--- config.mk ---
export PLATFORM = asap7
export DESIGN_NAME = regfile_wb_arbiter
export DESIGN_NICKNAME = d
export VERILOG_FILES = /design/src/rtl/regfile_ctrl_pkg.sv /design/src/rtl/rf_scoreboard.sv /design/src/rtl/regfile_wb_arbiter.sv
export SDC_FILE = /design/constraint.sdc
export NUM_CORES = 1
export LEC_CHECK = 0
export BUFFER_PORTS_ARGS = -buffer_cell BUFx2_ASAP7_75t_R
export CORE_ASPECT_RATIO = 0.8
export CORE_MARGIN = 2.5
export CORE_UTILIZATION = 43
export CORNER = BC
export CTS_CLUSTER_SIZE = 30
export DETAILED_ROUTE_END_ITERATION = 10
export HOLD_SLACK_MARGIN = 6.0
export PLACE_DENSITY = 0.69
export SETUP_SLACK_MARGIN = 10.0
export SKIP_CTS_REPAIR_TIMING = 1
export SLEW_MARGIN = 20
export SYNTH_ARGS = -nofsm -noshare
export SYNTH_HDL_FRONTEND = slang
export SYNTH_SLANG_ARGS = --single-unit
--- constraint.sdc ---
# times in ps, capacitances in fF
create_clock -name clk -period 200 [get_ports clk]
set_clock_uncertainty 20 [all_clocks]
set_input_delay 10 -clock clk [delete_from_list [all_inputs] [get_ports clk]]
set_output_delay 10 -clock clk [all_outputs]
set_load 0.5 [all_outputs]
--- src/rtl/regfile_ctrl_pkg.sv ---
// Shared types and sizes for the register file writeback arbiter.
// Holds data/address widths, the arbiter state enum and counter width.
package regfile_ctrl_pkg;

  localparam int DATA_W = 32;
  localparam int ADDR_W = 4;
  localparam int NREG   = 16;
  localparam int CNT_W  = 4;

  typedef enum logic {
    M_PRIO = 1'b0,
    A_PRIO = 1'b1
  } arb_state_e;

endpackage

--- src/rtl/rf_scoreboard.sv ---
// Pending-write scoreboard, one bit per register; a set on the same bit
// as a clear in one cycle wins. Ports: set/clr strobes + addrs, pending_o.
module rf_scoreboard
  import regfile_ctrl_pkg::*;
(
  input  logic              clk,
  input  logic              clear,
  input  logic              set_i,
  input  logic [ADDR_W-1:0] set_addr_i,
  input  logic              clr_i,
  input  logic [ADDR_W-1:0] clr_addr_i,
  output logic [NREG-1:0]   pending_o
);

  logic [NREG-1:0] pend_q;
  logic [NREG-1:0] pend_d;

  always_comb begin
    pend_d = pend_q;
    if (clr_i) pend_d[clr_addr_i] = 1'b0;
    // applied last: a newer issue keeps the bit outstanding
    if (set_i) pend_d[set_addr_i] = 1'b1;
  end

  always_ff @(posedge clk or negedge clear) begin
    if (!clear) pend_q <= '0;
    else        pend_q <= pend_d;
  end

  assign pending_o = pend_q;

endmodule

--- src/rtl/regfile_wb_arbiter.sv ---
// Arbitrates ALU (A) and load (M) writebacks onto the regfile write port.
// Ports: A/M valid-ready requests, issue strobe, registered rf_* write, pending.
module regfile_wb_arbiter
  import regfile_ctrl_pkg::*;
#(
  parameter int unsigned STARVE_MAX = 3
) (
  input  logic              clk,
  input  logic              clear,
  input  logic              a_valid,
  output logic              a_ready,
  input  logic [ADDR_W-1:0] a_addr,
  input  logic [DATA_W-1:0] a_data,
  input  logic              m_valid,
  output logic              m_ready,
  input  logic [ADDR_W-1:0] m_addr,
  input  logic [DATA_W-1:0] m_data,
  input  logic              iss_valid,
  input  logic [ADDR_W-1:0] iss_addr,
  output logic              rf_we,
  output logic [ADDR_W-1:0] rf_waddr,
  output logic [DATA_W-1:0] rf_wdata,
  output logic [NREG-1:0]   pending
);

  localparam logic [CNT_W-1:0] SMAX    = CNT_W'(STARVE_MAX);
  localparam logic [CNT_W-1:0] SMAX_M1 = CNT_W'(STARVE_MAX - 1);

  arb_state_e        state_q, state_d;
  logic [CNT_W-1:0]  cnt_q, cnt_d;
  logic              we_q, we_d;
  logic [ADDR_W-1:0] waddr_q, waddr_d;
  logic [DATA_W-1:0] wdata_q, wdata_d;
  logic              a_gnt, m_gnt;

  // readies are gated by clear so they drop the instant reset asserts
  always_comb begin
    a_gnt = 1'b0;
    m_gnt = 1'b0;
    if (clear) begin
      unique case (state_q)
        M_PRIO: begin
          m_gnt = m_valid;
          a_gnt = a_valid && !m_valid;
        end
        A_PRIO: begin
          a_gnt = a_valid;
          m_gnt = m_valid && !a_valid;
        end
        default: ;
      endcase
    end
  end

  assign a_ready = a_gnt;
  assign m_ready = m_gnt;

  always_comb begin
    state_d = state_q;
    cnt_d   = cnt_q;
    if (a_gnt || !a_valid) begin
      cnt_d = '0;
    end else if (cnt_q != SMAX) begin
      cnt_d = cnt_q + 1'b1;
    end
    unique case (state_q)
      M_PRIO: begin
        if (a_valid && !a_gnt && cnt_q == SMAX_M1)
          state_d = A_PRIO;
      end
      A_PRIO: begin
        if (a_gnt || !a_valid)
          state_d = M_PRIO;
      end
      default: state_d = M_PRIO;
    endcase
  end

  // address/data only move on a grant; idle cycles keep the last write
  always_comb begin
    we_d    = a_gnt || m_gnt;
    waddr_d = waddr_q;
    wdata_d = wdata_q;
    if (a_gnt) begin
      waddr_d = a_addr;
      wdata_d = a_data;
    end else if (m_gnt) begin
      waddr_d = m_addr;
      wdata_d = m_data;
    end
  end

  always_ff @(posedge clk or negedge clear) begin
    if (!clear) begin
      state_q <= M_PRIO;
      cnt_q   <= '0;
      we_q    <= 1'b0;
      waddr_q <= '0;
      wdata_q <= '0;
    end else begin
      state_q <= state_d;
      cnt_q   <= cnt_d;
      we_q    <= we_d;
      waddr_q <= waddr_d;
      wdata_q <= wdata_d;
    end
  end

  assign rf_we    = we_q;
  assign rf_waddr = waddr_q;
  assign rf_wdata = wdata_q;

  rf_scoreboard u_sb (
    .clk        (clk),
    .clear      (clear),
    .set_i      (iss_valid),
    .set_addr_i (iss_addr),
    .clr_i      (we_q),
    .clr_addr_i (waddr_q),
    .pending_o  (pending)
  );

endmodule

--- asap7_excerpts/config.mk ---
# Some lines of asap7/config.mk
# The design's config.mk overrides what is set with ?=.
export DONT_USE_CELLS          = *x1p*_ASAP7* *xp*_ASAP7*
export DONT_USE_CELLS          += SDF* ICG*
export IO_PLACER_H             ?= M4
export IO_PLACER_V             ?= M5
export PLACE_DENSITY ?= 0.60
export MIN_ROUTING_LAYER       ?= M2
export MIN_CLK_ROUTING_LAYER   ?= M4
export MAX_ROUTING_LAYER       ?= M7
--- asap7_excerpts/tech.lef ---
# Some lines of asap7/lef/asap7_tech_1x_201209.lef
LAYER M1
  TYPE ROUTING ;
  DIRECTION VERTICAL ;
  PITCH 0.036 ;
  WIDTH 0.018 ;
END M1
LAYER M2
  TYPE ROUTING ;
  DIRECTION HORIZONTAL ;
  WIDTH 0.018 ;
  PITCH 0.045 0.036 ;
END M2
LAYER M3
  TYPE ROUTING ;
  DIRECTION VERTICAL ;
  PITCH 0.036 ;
  WIDTH 0.018 ;
END M3
LAYER M4
  TYPE ROUTING ;
  DIRECTION HORIZONTAL ;
  PITCH 0.048 ;
  WIDTH 0.024 ;
END M4
LAYER M5
  TYPE ROUTING ;
  DIRECTION VERTICAL ;
  PITCH 0.048 ;
  WIDTH 0.024 ;
END M5
LAYER M6
  TYPE ROUTING ;
  DIRECTION HORIZONTAL ;
  PITCH 0.064 ;
  WIDTH 0.032 ;
END M6
LAYER M7
  TYPE ROUTING ;
  DIRECTION VERTICAL ;
  PITCH 0.064 ;
  WIDTH 0.032 ;
  TYPE ROUTING ;
  DIRECTION VERTICAL ;
END M7
# Some lines of asap7/lef/asap7sc7p5t_28_R_1x_220121a.lef
SITE asap7sc7p5t
  CLASS CORE ;
  SIZE 0.054 BY 0.270 ;
END asap7sc7p5t
--- asap7_excerpts/setRC.tcl ---
# Some lines of asap7/setRC.tcl
# Resistance in kohm and capacitance in fF, per um of wire. Final timing uses extracted values instead.
set_layer_rc -layer M2 -resistance 4.62311E-02 -capacitance 1.84542E-01
set_layer_rc -layer M3 -resistance 3.63251E-02 -capacitance 1.53955E-01
set_layer_rc -layer M4 -resistance 2.03083E-02 -capacitance 1.89434E-01
set_layer_rc -layer M5 -resistance 1.93005E-02 -capacitance 1.71593E-01
set_layer_rc -layer M6 -resistance 1.18619E-02 -capacitance 1.76146E-01
set_layer_rc -layer M7 -resistance 1.25311E-02 -capacitance 1.47030E-01
set_wire_rc -signal -resistance 3.23151E-02 -capacitance 1.73323E-01
set_wire_rc -clock -resistance 5.13971E-02 -capacitance 1.44549E-01
--- asap7_excerpts/cells.lib ---
/* An excerpt, not the whole library; the values are those that the flow read. Cells: for some kinds
   of gate, the type with the most total area after synthesis of run 1. Some cells of the worst
   setup path after layout of run 1 are included. Delay tables are given for some arcs of that path.
   Further tables are examples, with their first few index points only. Units and nominal
   conditions, the same in each file, are given once. Everything else is left out. */
/* asap7/lib/NLDM/asap7sc7p5t_AO_RVT_FF_nldm_211120.lib.gz */
library (asap7sc7p5t_AO_RVT_FF_nldm_211120) {
  delay_model : table_lookup;
  capacitive_load_unit (1,ff);
  leakage_power_unit : "1pW";
  time_unit : "1ps";
  voltage_unit : "1V";
  nom_temperature : 0;
  nom_voltage : 0.77;
  operating_conditions (PVT_0P77V_0C) {
    process : 1;
    temperature : 0;
    voltage : 0.77;
  }
  cell (AOI22x1_ASAP7_75t_R) {
    area : 0.1458;
    leakage_power () {
      value : 122.703;
    }
    pin (Y) {
      direction : output;
      function : "(!A1 * !B1) + (!A1 * !B2) + (!A2 * !B1) + (!A2 * !B2)";
    }
    pin (A1) {
      direction : input;
      capacitance : 1.19891;
    }
    pin (A2) {
      direction : input;
      capacitance : 1.33496;
    }
    pin (B1) {
      direction : input;
      capacitance : 1.10319;
    }
    pin (B2) {
      direction : input;
      capacitance : 1.24856;
    }
  }
}
/* asap7/lib/NLDM/asap7sc7p5t_INVBUF_RVT_FF_nldm_220122.lib.gz */
library (asap7sc7p5t_INVBUF_RVT_FF_nldm_211120) {
  cell (INVx1_ASAP7_75t_R) {
    area : 0.04374;
    leakage_power () {
      value : 32.6162;
    }
    pin (Y) {
      direction : output;
      function : "!A";
    }
    pin (A) {
      direction : input;
      capacitance : 0.683716;
    }
  }
}
/* asap7/lib/NLDM/asap7sc7p5t_OA_RVT_FF_nldm_211120.lib.gz */
library (asap7sc7p5t_OA_RVT_FF_nldm_211120) {
  cell (OA21x2_ASAP7_75t_R) {
    area : 0.10206;
    leakage_power () {
      value : 118.393;
    }
    pin (Y) {
      direction : output;
      function : "(A1 * B) + (A2 * B)";
    }
    pin (A1) {
      direction : input;
      capacitance : 0.618357;
    }
    pin (A2) {
      direction : input;
      capacitance : 0.64849;
    }
    pin (B) {
      direction : input;
      capacitance : 0.636321;
    }
  }
}
/* asap7/lib/NLDM/asap7sc7p5t_SIMPLE_RVT_FF_nldm_211120.lib.gz */
library (asap7sc7p5t_SIMPLE_RVT_FF_nldm_250407) {
  lu_table_template (delay_template_7x7) {
    variable_1 : input_net_transition;
    variable_2 : total_output_net_capacitance;
  }
  cell (AND2x4_ASAP7_75t_R) {
    area : 0.1458;
    pin (Y) {
      direction : output;
      function : "(A * B)";
      timing () {
        related_pin : "A";
        timing_sense : positive_unate;
        timing_type : combinational;
        cell_rise (delay_template_7x7) {
          index_1 ("5, 10, 20, 40, 80, 160, 320");
          index_2 ("2.88, 5.76, 11.52, 23.04, 46.08, 92.16, 184.32");
          values ( \
            "14.1591, 16.6576, 20.9702, 28.8884, 44.2646, 74.8238, 135.855", \
            "15.1338, 17.6328, 21.9474, 29.8748, 45.2522, 75.8174, 136.846", \
            "16.8354, 19.3491, 23.6948, 31.6259, 47.0055, 77.5706, 138.591", \
            "19.2631, 21.8257, 26.2379, 34.2473, 49.6735, 80.2376, 141.254", \
            "22.5092, 25.1424, 29.6168, 37.6645, 53.1453, 83.7773, 144.788", \
            "26.2042, 29.0096, 33.6181, 41.7608, 57.2003, 87.833, 148.959", \
            "29.3374, 32.5218, 37.4749, 45.8641, 61.4765, 92.1453, 153.268" \
          );
        }
      }
    }
    pin (A) {
      direction : input;
      capacitance : 1.12829;
    }
    pin (B) {
      direction : input;
      capacitance : 1.0873;
    }
  }
  cell (NAND2x1_ASAP7_75t_R) {
    area : 0.08748;
    cell_leakage_power : 73.0228;
    leakage_power () {
      value : 73.0228;
    }
    pin (Y) {
      direction : output;
      function : "(!A) + (!B)";
    }
    pin (A) {
      direction : input;
      capacitance : 1.07898;
    }
    pin (B) {
      direction : input;
      capacitance : 1.08055;
    }
  }
}
/* asap7/lib/NLDM/asap7sc7p5t_SEQ_RVT_FF_nldm_220123.lib */
library (asap7sc7p5t_SEQ_RVT_FF_nldm_220123) {
  lu_table_template (delay_template_7x7) {
    variable_1 : input_net_transition;
    variable_2 : total_output_net_capacitance;
  }
  power_lut_template (passive_power_template_7x1) {
    variable_1 : input_transition_time;
  }
  cell (DFFASRHQNx1_ASAP7_75t_R) {
    area : 0.37908;
    leakage_power () {
      value : 190.671;
    }
    pin (QN) {
      direction : output;
      function : "IQN";
      timing () {
        related_pin : "CLK";
        timing_sense : non_unate;
        timing_type : rising_edge;
        cell_fall (delay_template_7x7) {
          index_1 ("5, 10, 20, 40, 80, 160, 320");
          index_2 ("0.72, 1.44, 2.88, 5.76, 11.52, 23.04, 46.08");
          values ( \
            "36.5224, 40.4407, 46.7566, 56.3899, 71.9257, 99.6584, 153.253", \
            "38.0546, 41.9779, 48.2945, 57.9249, 73.4601, 101.169, 154.744", \
            "40.8568, 44.7739, 51.0991, 60.73, 76.2625, 103.966, 157.508", \
            "45.0069, 48.9207, 55.2367, 64.8754, 80.4174, 108.155, 161.747", \
            "50.5199, 54.4289, 60.7485, 70.3828, 85.9414, 113.695, 167.257", \
            "57.7569, 61.6462, 67.9493, 77.5765, 93.1119, 120.851, 174.49", \
            "66.8251, 70.6945, 76.9778, 86.5942, 102.135, 129.85, 183.41" \
          );
        }
      }
    }
    pin (CLK) {
      direction : input;
      capacitance : 0.503152;
      internal_power () {
        when : "(!D * !RESETN * !SETN * !QN)";
        rise_power (passive_power_template_7x1) {
          index_1 ("5, 10, 20");
          values ( \
            "0.3345, 0.32966, 0.324972" \
          );
        }
      }
    }
    pin (D) {
      direction : input;
      capacitance : 0.623429;
    }
    pin (RESETN) {
      direction : input;
      capacitance : 0.802909;
    }
    pin (SETN) {
      direction : input;
      capacitance : 1.16446;
    }
    ff (IQN,IQNN) {
      clear : "!SETN";
      clocked_on : "CLK";
      next_state : "!D";
      preset : "!RESETN";
    }
  }
}
== Cells and area after synthesis of run 1, for the excerpt's cell types ==
{| class="wikitable"
|+ Instances and area
! library cell !! number !! area (um^2)
|-
| DFFASRHQNx1 || 58 || 21.987
|-
| AOI22x1 || 36 || 5.249
|-
| INVx1 || 98 || 4.287
|-
| OA21x2 || 41 || 4.184
|-
| NAND2x1 || 40 || 3.499
|-
| types not in the excerpt (22) || 121 || 11.577
|-
| all cells || 394 || 50.782
|}

== Slew, load and delay along the final worst setup path of run 1 ==
Loads are pin plus wire capacitance. Wire resistance can move a delay away from a plain table lookup.

* Kind: flip-flop to output port
* Launch clock arrival: 45.4 ps

{| class="wikitable"
|+ Arc by arc
! library cell !! pins !! edge in and out !! input wire delay (ps) !! input slew (ps) !! fanout !! load (fF) !! cell delay (ps) !! output arrival (ps)
|-
| DFFASRHQNx1 || CLK->QN || rise->fall || 0.0 || 15.4 || 4 || 3.07 || 50.4 || 95.8
|-
| NAND2x1 || A->Y || fall->rise || 0.2 || 28.2 || 3 || 2.93 || 21.3 || 117.3
|-
| BUFx6f || A->Y || rise->rise || 0.2 || 26.1 || 6 || 5.85 || 17.7 || 135.2
|-
| AND2x4 || A->Y || rise->rise || 1.5 || 11.0 || 1 || 0.84 || 13.5 || 150.1
|-
| BUFx3 || A->Y || rise->rise || 0.1 || 6.2 || 1 || 0.77 || 11.2 || 161.4
|}

* Data arrival time: 161.5 ps
* Data required time: 170.0 ps
* Slack: 8.5 ps

==> results by group, run 1 <==
Setup path
  – Crit path buffers/inverters: 2
  – CP Launch Type: flop
  – CP Class: reg -> out
  – FF-to-FF Start: state_q
  – CP required: 170 ps
  – Largest stage delay, worst path: 50 ps
  – Cell family with the largest share of critical-path delay: flip-flops
  – Critical path origin: state_q
  – Crit end category: primary output
  – CP arrival: 161 ps
  – CP max-delay cell: DFFASRHQNx1
  – CP cell instances: NAND2x1, BUFx6f, AND2x4, BUFx3
  – Critical path peak fanout: 6

Clock tree
  – Root Driver: BUFx4
  – CTS tree: done
  – CTS Buffer Depth: 2
  – Clock latency on the worst-skew pair: 45 ps
  – Reg clk slew, reported paths: 16 ps
  – CTS Buf Count: 9
  – Clock sink count: 58
  – CTS H-tree lvls: 3

Timing
  – Period minus WS final: 191.5 ps
  – Final Cycle Share: 0.9574
  – RSZ-0062 raised after global routing: yes
  – Hold_ws: -34.17 ps
  – Slew margin rel.: 0.7003
  – Hold Fails Final Rpt: 43
  – Final Setup Violations: 0
  – Setup Total Neg Slack: 0 ps
  – Final slew viol count: 0
  – F_max: 5223 MHz
  – Slew @ Worst Pin: 95.91 ps

Drt
  – Vias per std cell: 6.247
  – Wirelength per Cell: 1.954 um
  – Remaining antenna violation count: 0
  – Via count: 5,010
  – Post-Route WL: 1567 um
  – # DRC: 0
  – First-pass iteration count of the detailed router: 3
  – Initial drt markers: 184

Logic synthesis
  – Seq/Total Area, Yosys: 0.4330
  – Flops & latches, synth: 58
  – Mapped Cells: 394
  – Syn avg cell area: 0.1289 um^2
  – Largest area contributor in the synthesized netlist: DFFASRHQNx1
  – Largest cells by area after synthesis: DFFASRHQNx1 (43%), AOI22x1 (10%), INVx1 (8.4%)
  – Most frequent cell after synthesis: INVx1
  – Ys flop type: DFFASRHQNx1
  – Post-synthesis cell type count: 27
  – Synthesis warning total: 1
  – Area fraction of the dominant cell type after synthesis: 0.4330
  – Post-Syn Area: 50.78 um^2
  – Ys async rst share: 1.000
  – Post-synth top cells: INVx1 (98), DFFASRHQNx1 (58), OA21x2 (41), NAND2x1 (40), AO21x1 (37)

Layout
  – Antenna fix cells: 0
  – Area delta synth->final: 50.82%
  – Layout net count: 809
  – Fill count: 637
  – Layout cell share with drive strength beyond 1: 0.4932

Floorplanning
  – Die ar.: 252.4 um^2
  – Die width: 17.15 um
  – Core area: 114.3 um^2
  – Die height: 14.72 um
  – Row count: 35
  – Top Ports: 136
  – Initial Util: 0.4443

Power
  – Switch share: 0.3150
  – Leak: 37.39 nW
  – Combinational power share: 0.353
  – Int Power: 0.0009801 W
  – Pwr per Cell Area: 18,680 nW/um^2
  – Clock Power Share: 0.269
  – Worst vdd ir: 0.005005 V
  – Sequential power share: 0.378
  – P_sw: 0.0004507 W

Placed design
  – IO buf count: 135
  – GP Congestion: 0.5331
  – HPWL Detailed: 1138 um

Hold path
  – Hold_sp: m_data[19]
  – Worst Hold Class: in -> reg

Global route
  – Vias in the first global route: 4,044
  – GRT Residual Overflow: 0
  – First-pass GRT wire length: 2134 um
  – GRT Total Usage: 0.06695
  – Pin count of the biggest net entering global routing: 45

Run
  – Max Cap Viol: 0

Status
  – Status: finished with violations
  – Violated checks: negative hold slack
==> power groups by stage <==
stage                     Combinational, W  Clock, W  Sequential [W]
after floorplan                   0.000266         0        0.000541
after global placement            0.000430         0        0.000549
after global routing              0.000534  0.000400        0.000545
final                             0.000505  0.000385        0.000541
after detailed placement          0.000433         0        0.000550
after CTS                         0.000434  0.000387        0.000541
==> area by class of cell <==
class                   instances  area (um^2)  share of cell area
flip-flops and latches         58        21.99              0.2871
clock buffers                  12        1.618             0.02113
inverters                     101        4.520             0.05901
well taps                      70        2.041             0.02665
repair buffers                292        21.74              0.2838
clock inverters                 3       0.2333            0.003046
tie cells                      58        2.537             0.03312
multi-input cells             208        21.91              0.2861
==> per-stage QoR <==
| step | power (W) | util | instance area (um^2) | setup WS (ps) | std cells |
|---|---|---|---|---|---|
| 2_1_floorplan | 0.0008065 | - | 53.28 | 37.49 | 451 |
| 3_3_place_gp | 0.0009788 | 0.5628 | 64.33 | 30.23 | 647 |
| 3_5_place_dp | 0.0009835 | 0.5628 | 64.33 | 27.75 | 647 |
| 4_1_cts | 0.001362 | 0.5790 | 66.18 | 2.606 | 662 |
| 5_1_grt | 0.001479 | 0.6700 | 76.59 | 2.401 | 802 |
| 6_report | 0.001431 | 0.6700 | 76.59 | 8.525 | 802 |
==> worst register-to-register path, stage delays in order, from the launching register on <==
cell	delay (ps)
DFFASRHQNx1	50
NAND2x1	14
BUFx3	16
BUFx3	25
AO21x1	31
AOI22x1	12
==> path summary, 6_finish.rpt <==
path,end,slack [ps],cells after the start
worst max-delay path,a_ready,9,4
worst min-delay path,rf_wdata[19],-34,4
worst max register to register,rf_waddr[0],17,5
worst min register to register,rf_wdata[20],19,1
max in group asynchronous,u_sb.pending_o[11],120,5
min in group asynchronous,rf_wdata[29],16,5
==> cell families after synthesis <==
kind of cell	count (synthesis)	share of synthesized area
AO/OA/AOI/OAI	135	0.2983
buffers and inverters	127	0.1358
other	1	0.0008613
AND/OR/NAND/NOR	73	0.1321
flip-flops	58	0.4330
==> placed cells by master, fill, tap and decap left out, types with 3 or more instances in the layout <==
cell and instances:
AND3x1 4, AO21x1 37, DFFASRHQNx1 58, OR5x1 9, BUFx12 3, BUFx4 9
NAND2x1 40, OR3x1 4, OA21x2 41, AO32x1 14, INVx1 98, BUFx2 269
INVx3 3, TIEHIx1 58, AND2x2 6, NOR2x1 4, BUFx3 21, AOI22x1 36
==> registers in the layout, summed over array words and instances (netlist names) <==
signal	cells
rf_wdata	32
rf_we	1
u_sb.pending_o	16
rf_waddr	4
cnt_q	4
state_q	1
==> routing by layer <==
layer	part of all wire	wire length (um)	vias up	global-route usage
M1	-	-	1911	-
M2	0.34	532	2643	0.1321
M3	0.45	708	359	0.1250
M4	0.12	188	93	0.03465
M5	0.087	137	2	0.03886
M6	0	0	2	0
M7	0	0	-	0
(Power assumes the default switching activity.)
==> inputs of run 2 (changes only) <==
- CORE_MARGIN: 2.5 -> unset
- clock period: 200 -> 220 ps (I/O delays scaled with it)
==> results by group, run 2 (synthesis results as in run 1) <==
Drt
  – Initial drt markers: 68 (was 184)
  – WL M2: 448 um (was 532 um)
  – Remaining antenna violation count: 0 (unchanged)
  – First-pass iteration count of the detailed router: 3 (unchanged)
  – Post-Route WL: 1318 um (was 1567 um)
  – Wirelength per Cell: 1.677 um (was 1.954 um)
  – M3 WL post-DR: 642 um (was 708 um)
  – Vias per std cell: 6.113 (was 6.247)
  – # DRC: 0 (unchanged)
  – Via count: 4,805 (was 5,010)
  – M4 Wirelength: 139 um (was 188 um)

Setup path
  – CP required: 189 ps (was 170 ps)
  – Worst r2r path cells: 4 (was 5)
  – Cell family with the largest share of critical-path delay: flip-flops (unchanged)
  – R2R Setup Slk: 30 ps (was 17 ps)
  – FF-to-FF Start: state_q (unchanged)
  – CP Launch Type: flop (unchanged)
  – CP cell instances: NAND2x1, BUFx3, AND2x2, BUFx2 (was NAND2x1, BUFx6f, AND2x4, BUFx3)
  – CP max-delay cell: DFFASRHQNx1 (unchanged)
  – CP Class: reg -> out (unchanged)
  – Crit end category: primary output (unchanged)
  – Crit path buffers/inverters: 2 (unchanged)
  – Largest stage delay, worst path: 46 ps (was 50 ps)
  – CP arrival: 169 ps (was 161 ps)
  – RR Endpoint: rf_wdata[28] (was rf_waddr[0])
  – Critical path peak fanout: 21 (was 6)

Placed design
  – Setup WS pre-CTS: 33.61 ps (was 27.75 ps)
  – Area post-placement: 63.51 um^2 (was 64.33 um^2)
  – GP Congestion: 0.5434 (was 0.5331)
  – HPWL Detailed: 900.7 um (was 1138 um)
  – IO buf count: 135 (unchanged)

Timing
  – Setup Total Neg Slack: 0 ps (unchanged)
  – Final slew viol count: 0 (unchanged)
  – Post-route setup slack: 19.66 ps (was 8.525 ps)
  – F_max: 4991 MHz
  – Slew margin rel.: 0.5567 (was 0.7003)
  – RSZ-0062 raised after global routing: no (was yes)
  – Hold Fails Final Rpt: 42 (was 43)
  – Period minus WS final: 200.3 ps
  – Final Cycle Share: 0.9106
  – Final Setup Violations: 0 (unchanged)
  – Hold_ws: -34.26 ps (was -34.17 ps)
  – Slew @ Worst Pin: 141.9 ps (was 95.91 ps)

Layout
  – Commonest cells after routing, fill and taps aside: BUFx2 (267), INVx1 (98), DFFASRHQNx1 (58), TIEHIx1 (58), OA21x2 (41) (was BUFx2 (269), INVx1 (98), DFFASRHQNx1 (58), TIEHIx1 (58), OA21x2 (41))
  – Layout cell share with drive strength beyond 1: 0.4818 (was 0.4932)
  – Antenna fix cells: 0 (unchanged)
  – Final instance area: 75.20 um^2 (was 76.59 um^2)
  – Most common cell after layout, fill and taps aside: BUFx2 (unchanged)
  – Layout net count: 792 (was 809)
  – Fill count: 654 (was 637)
  – Area delta synth->final: 48.09% (was 50.82%)
  – Max reg flops: 32 (unchanged)

Global route
  – GRT Residual Overflow: 0 (unchanged)
  – Vias in the first global route: 4,206 (was 4,044)
  – Pin count of the biggest net entering global routing: 57 (was 45)
  – GRT Total Usage: 0.09245 (was 0.06695)
  – First-pass GRT wire length: 1953 um (was 2134 um)

Clock tree
  – CTS Buf Count: 9 (unchanged)
  – Root Driver: BUFx4 (unchanged)
  – CTS H-tree lvls: 3 (unchanged)
  – CTS Buffer Depth: 2 (unchanged)
  – CTS tree: done (unchanged)
  – Clock latency on the worst-skew pair: 46 ps (was 45 ps)
  – Reg clk slew, reported paths: 18 ps (was 16 ps)
  – Clock sink count: 58 (unchanged)

Floorplanning
  – Core area: 114.3 um^2 (unchanged)
  – Die ar.: 165.8 um^2 (was 252.4 um^2)
  – Die width: 14.15 um (was 17.15 um)
  – Die height: 11.72 um (was 14.72 um)
  – Top Ports: 136 (unchanged)
  – Row count: 35 (unchanged)
  – Initial Util: 0.4443 (unchanged)

Status
  – Status: finished with violations (unchanged)
  – Violated checks: negative hold slack (unchanged)

Run
  – Max Cap Viol: 0 (unchanged)

Hold path
  – Hold_sp: m_data[31] (was m_data[19])
  – Worst Hold Path Cells: 4 (unchanged)
  – Worst Hold Class: in -> reg (unchanged)
  – Hold endpoint: rf_wdata[31] (was rf_wdata[19])

Power
  – Leak: 36.45 nW (was 37.39 nW)
  – Worst vdd ir: 0.004681 V (was 0.005005 V)
  – Pwr per Cell Area: 17,330 nW/um^2 (was 18,680 nW/um^2)
  – PnR Total Power: 0.001303 W (was 0.001431 W)
==> run 2: layout make-up <==
cell class | instances | area [um^2] | area share
Clock buffer | 12 | 1.618 | 0.02152
Clock inverter | 4 | 0.3645 | 0.004847
Inverter | 101 | 4.520 | 0.06010
Multi-Input combinational cell | 208 | 21.86 | 0.2906
Sequential cell | 58 | 21.99 | 0.2924
Tap cell | 70 | 2.041 | 0.02714
Tie cell | 58 | 2.537 | 0.03373
Timing Repair Buffer | 275 | 20.28 | 0.2697
==> run 2: worst register-to-register path: stages (launching register included) <==
cell and delay (ps):
DFFASRHQNx1 46, BUFx3 18, AND2x2 45, OA21x2 36, AOI22x1 10
==> run 2: metal layers <==
layer  track usage  vias to the layer above  share of wire
M2          0.1978                     2515           0.34
M1               -                     1878              -
M6               0                        0              0
M5         0.03858                        0          0.067
M4         0.03845                       88           0.11
M3          0.1808                      324           0.49
M7               0                        -              0
==> run 2: how the worst max path moves through the flow <==
stage	end	slack, ps	from	cells after the start
final	a_ready	20	state_q	4
after global routing	a_ready	15	state_q	4
after CTS	a_ready	15	state_q	4
after detailed placement	rf_wdata[3]	34	a_valid	5
after global placement	rf_wdata[12]	36	a_valid	5
after floorplan	rf_waddr[0]	57	state_q	5
==> run 2: power breakdown <==
| part | switching [W] | internal (W) |
|---|---|---|
| combinational | 0.000198 | 0.000241 |
| clock | 0.000168 | 0.000201 |
| sequential | 0.0000499 | 0.000446 |
==> run 2: per-stage QoR <==
| stage | instances | utilization | hold WS, ps |
|---|---|---|---|
| 2_1_floorplan | 451 | - | -25.90 |
| 3_3_place_gp | 637 | 0.5556 | -3.371 |
| 3_5_place_dp | 637 | 0.5556 | -3.363 |
| 4_1_cts | 653 | 0.5730 | -60.14 |
| 5_1_grt | 786 | 0.6579 | -34.29 |
| 6_report | 786 | 0.6579 | -34.26 |
==> inputs of run 3 (changes only) <==
- MAX_ROUTING_LAYER: unset -> M5
- clock period: 220 -> 260 ps (I/O delays scaled with it)
==> results by group, run 3 (synthesis results as in run 1) <==
Global route
  – GRT Residual Overflow: 0 (unchanged)
  – First-pass GRT wire length: 1918 um (was 1953 um)
  – GRT Total Usage: 0.1173 (was 0.09245)
  – Vias in the first global route: 4,165 (was 4,206)
  – Pin count of the biggest net entering global routing: 50 (was 57)

Placed design
  – IO buf count: 135 (unchanged)
  – HPWL Detailed: 890.8 um (was 900.7 um)
  – Setup WS pre-CTS: 68.28 ps (was 33.61 ps)
  – GP Congestion: 0.5912 (was 0.5434)

Timing
  – Final slew viol count: 0 (unchanged)
  – Final Setup Violations: 0 (unchanged)
  – Final Cycle Share: 0.8500
  – Hold_ws: -30.85 ps (was -34.26 ps)
  – Post-route setup slack: 38.99 ps (was 19.66 ps)
  – Period minus WS final: 221.0 ps
  – Setup Total Neg Slack: 0 ps (unchanged)
  – Slew @ Worst Pin: 112.0 ps (was 141.9 ps)
  – F_max: 4525 MHz
  – Slew margin rel.: 0.6499 (was 0.5567)
  – Hold Fails Final Rpt: 40 (was 42)
  – RSZ-0062 raised after global routing: no (unchanged)

Drt
  – Post-Route WL: 1329 um (was 1318 um)
  – # DRC: 0 (unchanged)
  – Wirelength per Cell: 1.695 um (was 1.677 um)
  – Vias per std cell: 6.107 (was 6.113)
  – Remaining antenna violation count: 0 (unchanged)
  – First-pass iteration count of the detailed router: 4 (was 3)
  – Via count: 4,788 (was 4,805)
  – Initial drt markers: 79 (was 68)

Floorplanning
  – Die width: 14.15 um (unchanged)
  – Initial Util: 0.4443 (unchanged)
  – Die height: 11.72 um (unchanged)
  – Top Ports: 136 (unchanged)
  – Row count: 35 (unchanged)
  – Core area: 114.3 um^2 (unchanged)
  – Die ar.: 165.8 um^2 (unchanged)

Setup path
  – Critical path peak fanout: 17 (was 21)
  – FF-to-FF Start: state_q (unchanged)
  – RR Endpoint: rf_wdata[30] (was rf_wdata[28])
  – Crit end category: flop (was primary output)
  – CP required: 272 ps (was 189 ps)
  – CP Launch Type: flop (unchanged)
  – Critical path origin: state_q (unchanged)
  – R2R Setup Slk: 39 ps (was 30 ps)
  – Critical Path Sink: rf_wdata[30] (was a_ready)
  – CP Class: reg -> reg (was reg -> out)
  – Worst r2r path cells: 6 (was 4)
  – CP arrival: 233 ps (was 169 ps)

Layout
  – Antenna fix cells: 0 (unchanged)
  – Layout net count: 791 (was 792)
  – Max reg flops: 32 (unchanged)
  – Commonest cells after routing, fill and taps aside: BUFx2 (268), INVx1 (98), DFFASRHQNx1 (58), TIEHIx1 (58), OA21x2 (41) (was BUFx2 (267), INVx1 (98), DFFASRHQNx1 (58), TIEHIx1 (58), OA21x2 (41))
  – Most common cell after layout, fill and taps aside: BUFx2 (unchanged)
  – Layout cell share with drive strength beyond 1: 0.4804 (was 0.4818)
  – Area delta synth->final: 47.52% (was 48.09%)

Hold path
  – Worst Hold Class: in -> reg (unchanged)

Power
  – Worst vdd ir: 0.003266 V (was 0.004681 V)
  – Leak: 36.25 nW (was 36.45 nW)
  – Pwr per Cell Area: 14,650 nW/um^2 (was 17,330 nW/um^2)

Status
  – Violated checks: negative hold slack (unchanged)
  – Status: finished with violations (unchanged)

Clock tree
  – CTS Buf Count: 9 (unchanged)
  – Root Driver: BUFx4 (unchanged)
  – CTS tree: done (unchanged)
  – Reg clk slew, reported paths: 16 ps (was 18 ps)
  – CTS Buffer Depth: 2 (unchanged)
  – Clock latency on the worst-skew pair: 45 ps (was 46 ps)
  – CTS H-tree lvls: 3 (unchanged)
  – Clock sink count: 58 (unchanged)

Run
  – Max Cap Viol: 0 (unchanged)
## run 3: cell count changes in the layout (fill, tap and decap cells not counted)
cell / change
BUFx2: +1
BUFx6f: -1
INVx5: -2
BUFx3: -1
INVx3: +1
## run 3: worst min path at each step
stage	startpoint	to	depth (start not counted)
after floorplan	clear	cnt_q[0]	0
after global placement	clear	rf_wdata[12]	1
after detailed placement	clear	state_q	1
after CTS	clear	rf_wdata[2]	1
after global routing	m_data[0]	rf_wdata[0]	4
final	m_data[0]	rf_wdata[0]	4
## run 3: per-stage QoR
step | power, W | hold slack, ps | util | area, um^2 | std cells
2_1_floorplan | 0.0006204 | -23.90 | - | 53.28 | 451
3_3_place_gp | 0.0007378 | -0.9948 | 0.5543 | 63.36 | 636
3_5_place_dp | 0.0007426 | -0.6286 | 0.5543 | 63.36 | 636
4_1_cts | 0.001034 | -48.05 | 0.5705 | 65.22 | 651
5_1_grt | 0.001134 | -31.46 | 0.6554 | 74.91 | 784
6_report | 0.001098 | -30.85 | 0.6554 | 74.91 | 784
## run 3: cell type report
type / instances / area, um^2
clock inverters: 3 / 0.2333
repair buffers: 274 / 20.12
well taps: 70 / 2.041
inverters: 101 / 4.520
multi-input cells: 208 / 21.86
tie cells: 58 / 2.537
clock buffers: 12 / 1.618
fillers: 671 / 39.40
flip-flops and latches: 58 / 21.99
## run 3: power by group
part / internal, W / switching, W / total (W)
Sequential: 0.000377 / 0.0000454 / 0.000423
Clock: 0.000166 / 0.000131 / 0.000297
Combinational: 0.000211 / 0.000167 / 0.000378
## run 3: routing by layer
layer | part of all wire | wire [um] | track usage
M2 | 0.36 | 475 | 0.1963
M3 | 0.48 | 639 | 0.1771
M4 | 0.090 | 120 | 0.02604
M5 | 0.069 | 92 | 0.04289
M6 | 0 | 0 | -
M7 | 0 | 0 | -
## run 3: critical path, stage by stage (launching register included)
cell,delay [ps]
DFFASRHQNx1,50
NAND2x1,37
BUFx3,35
AO21x1,20
BUFx2,14
AOI22x1,9
BUFx2,17
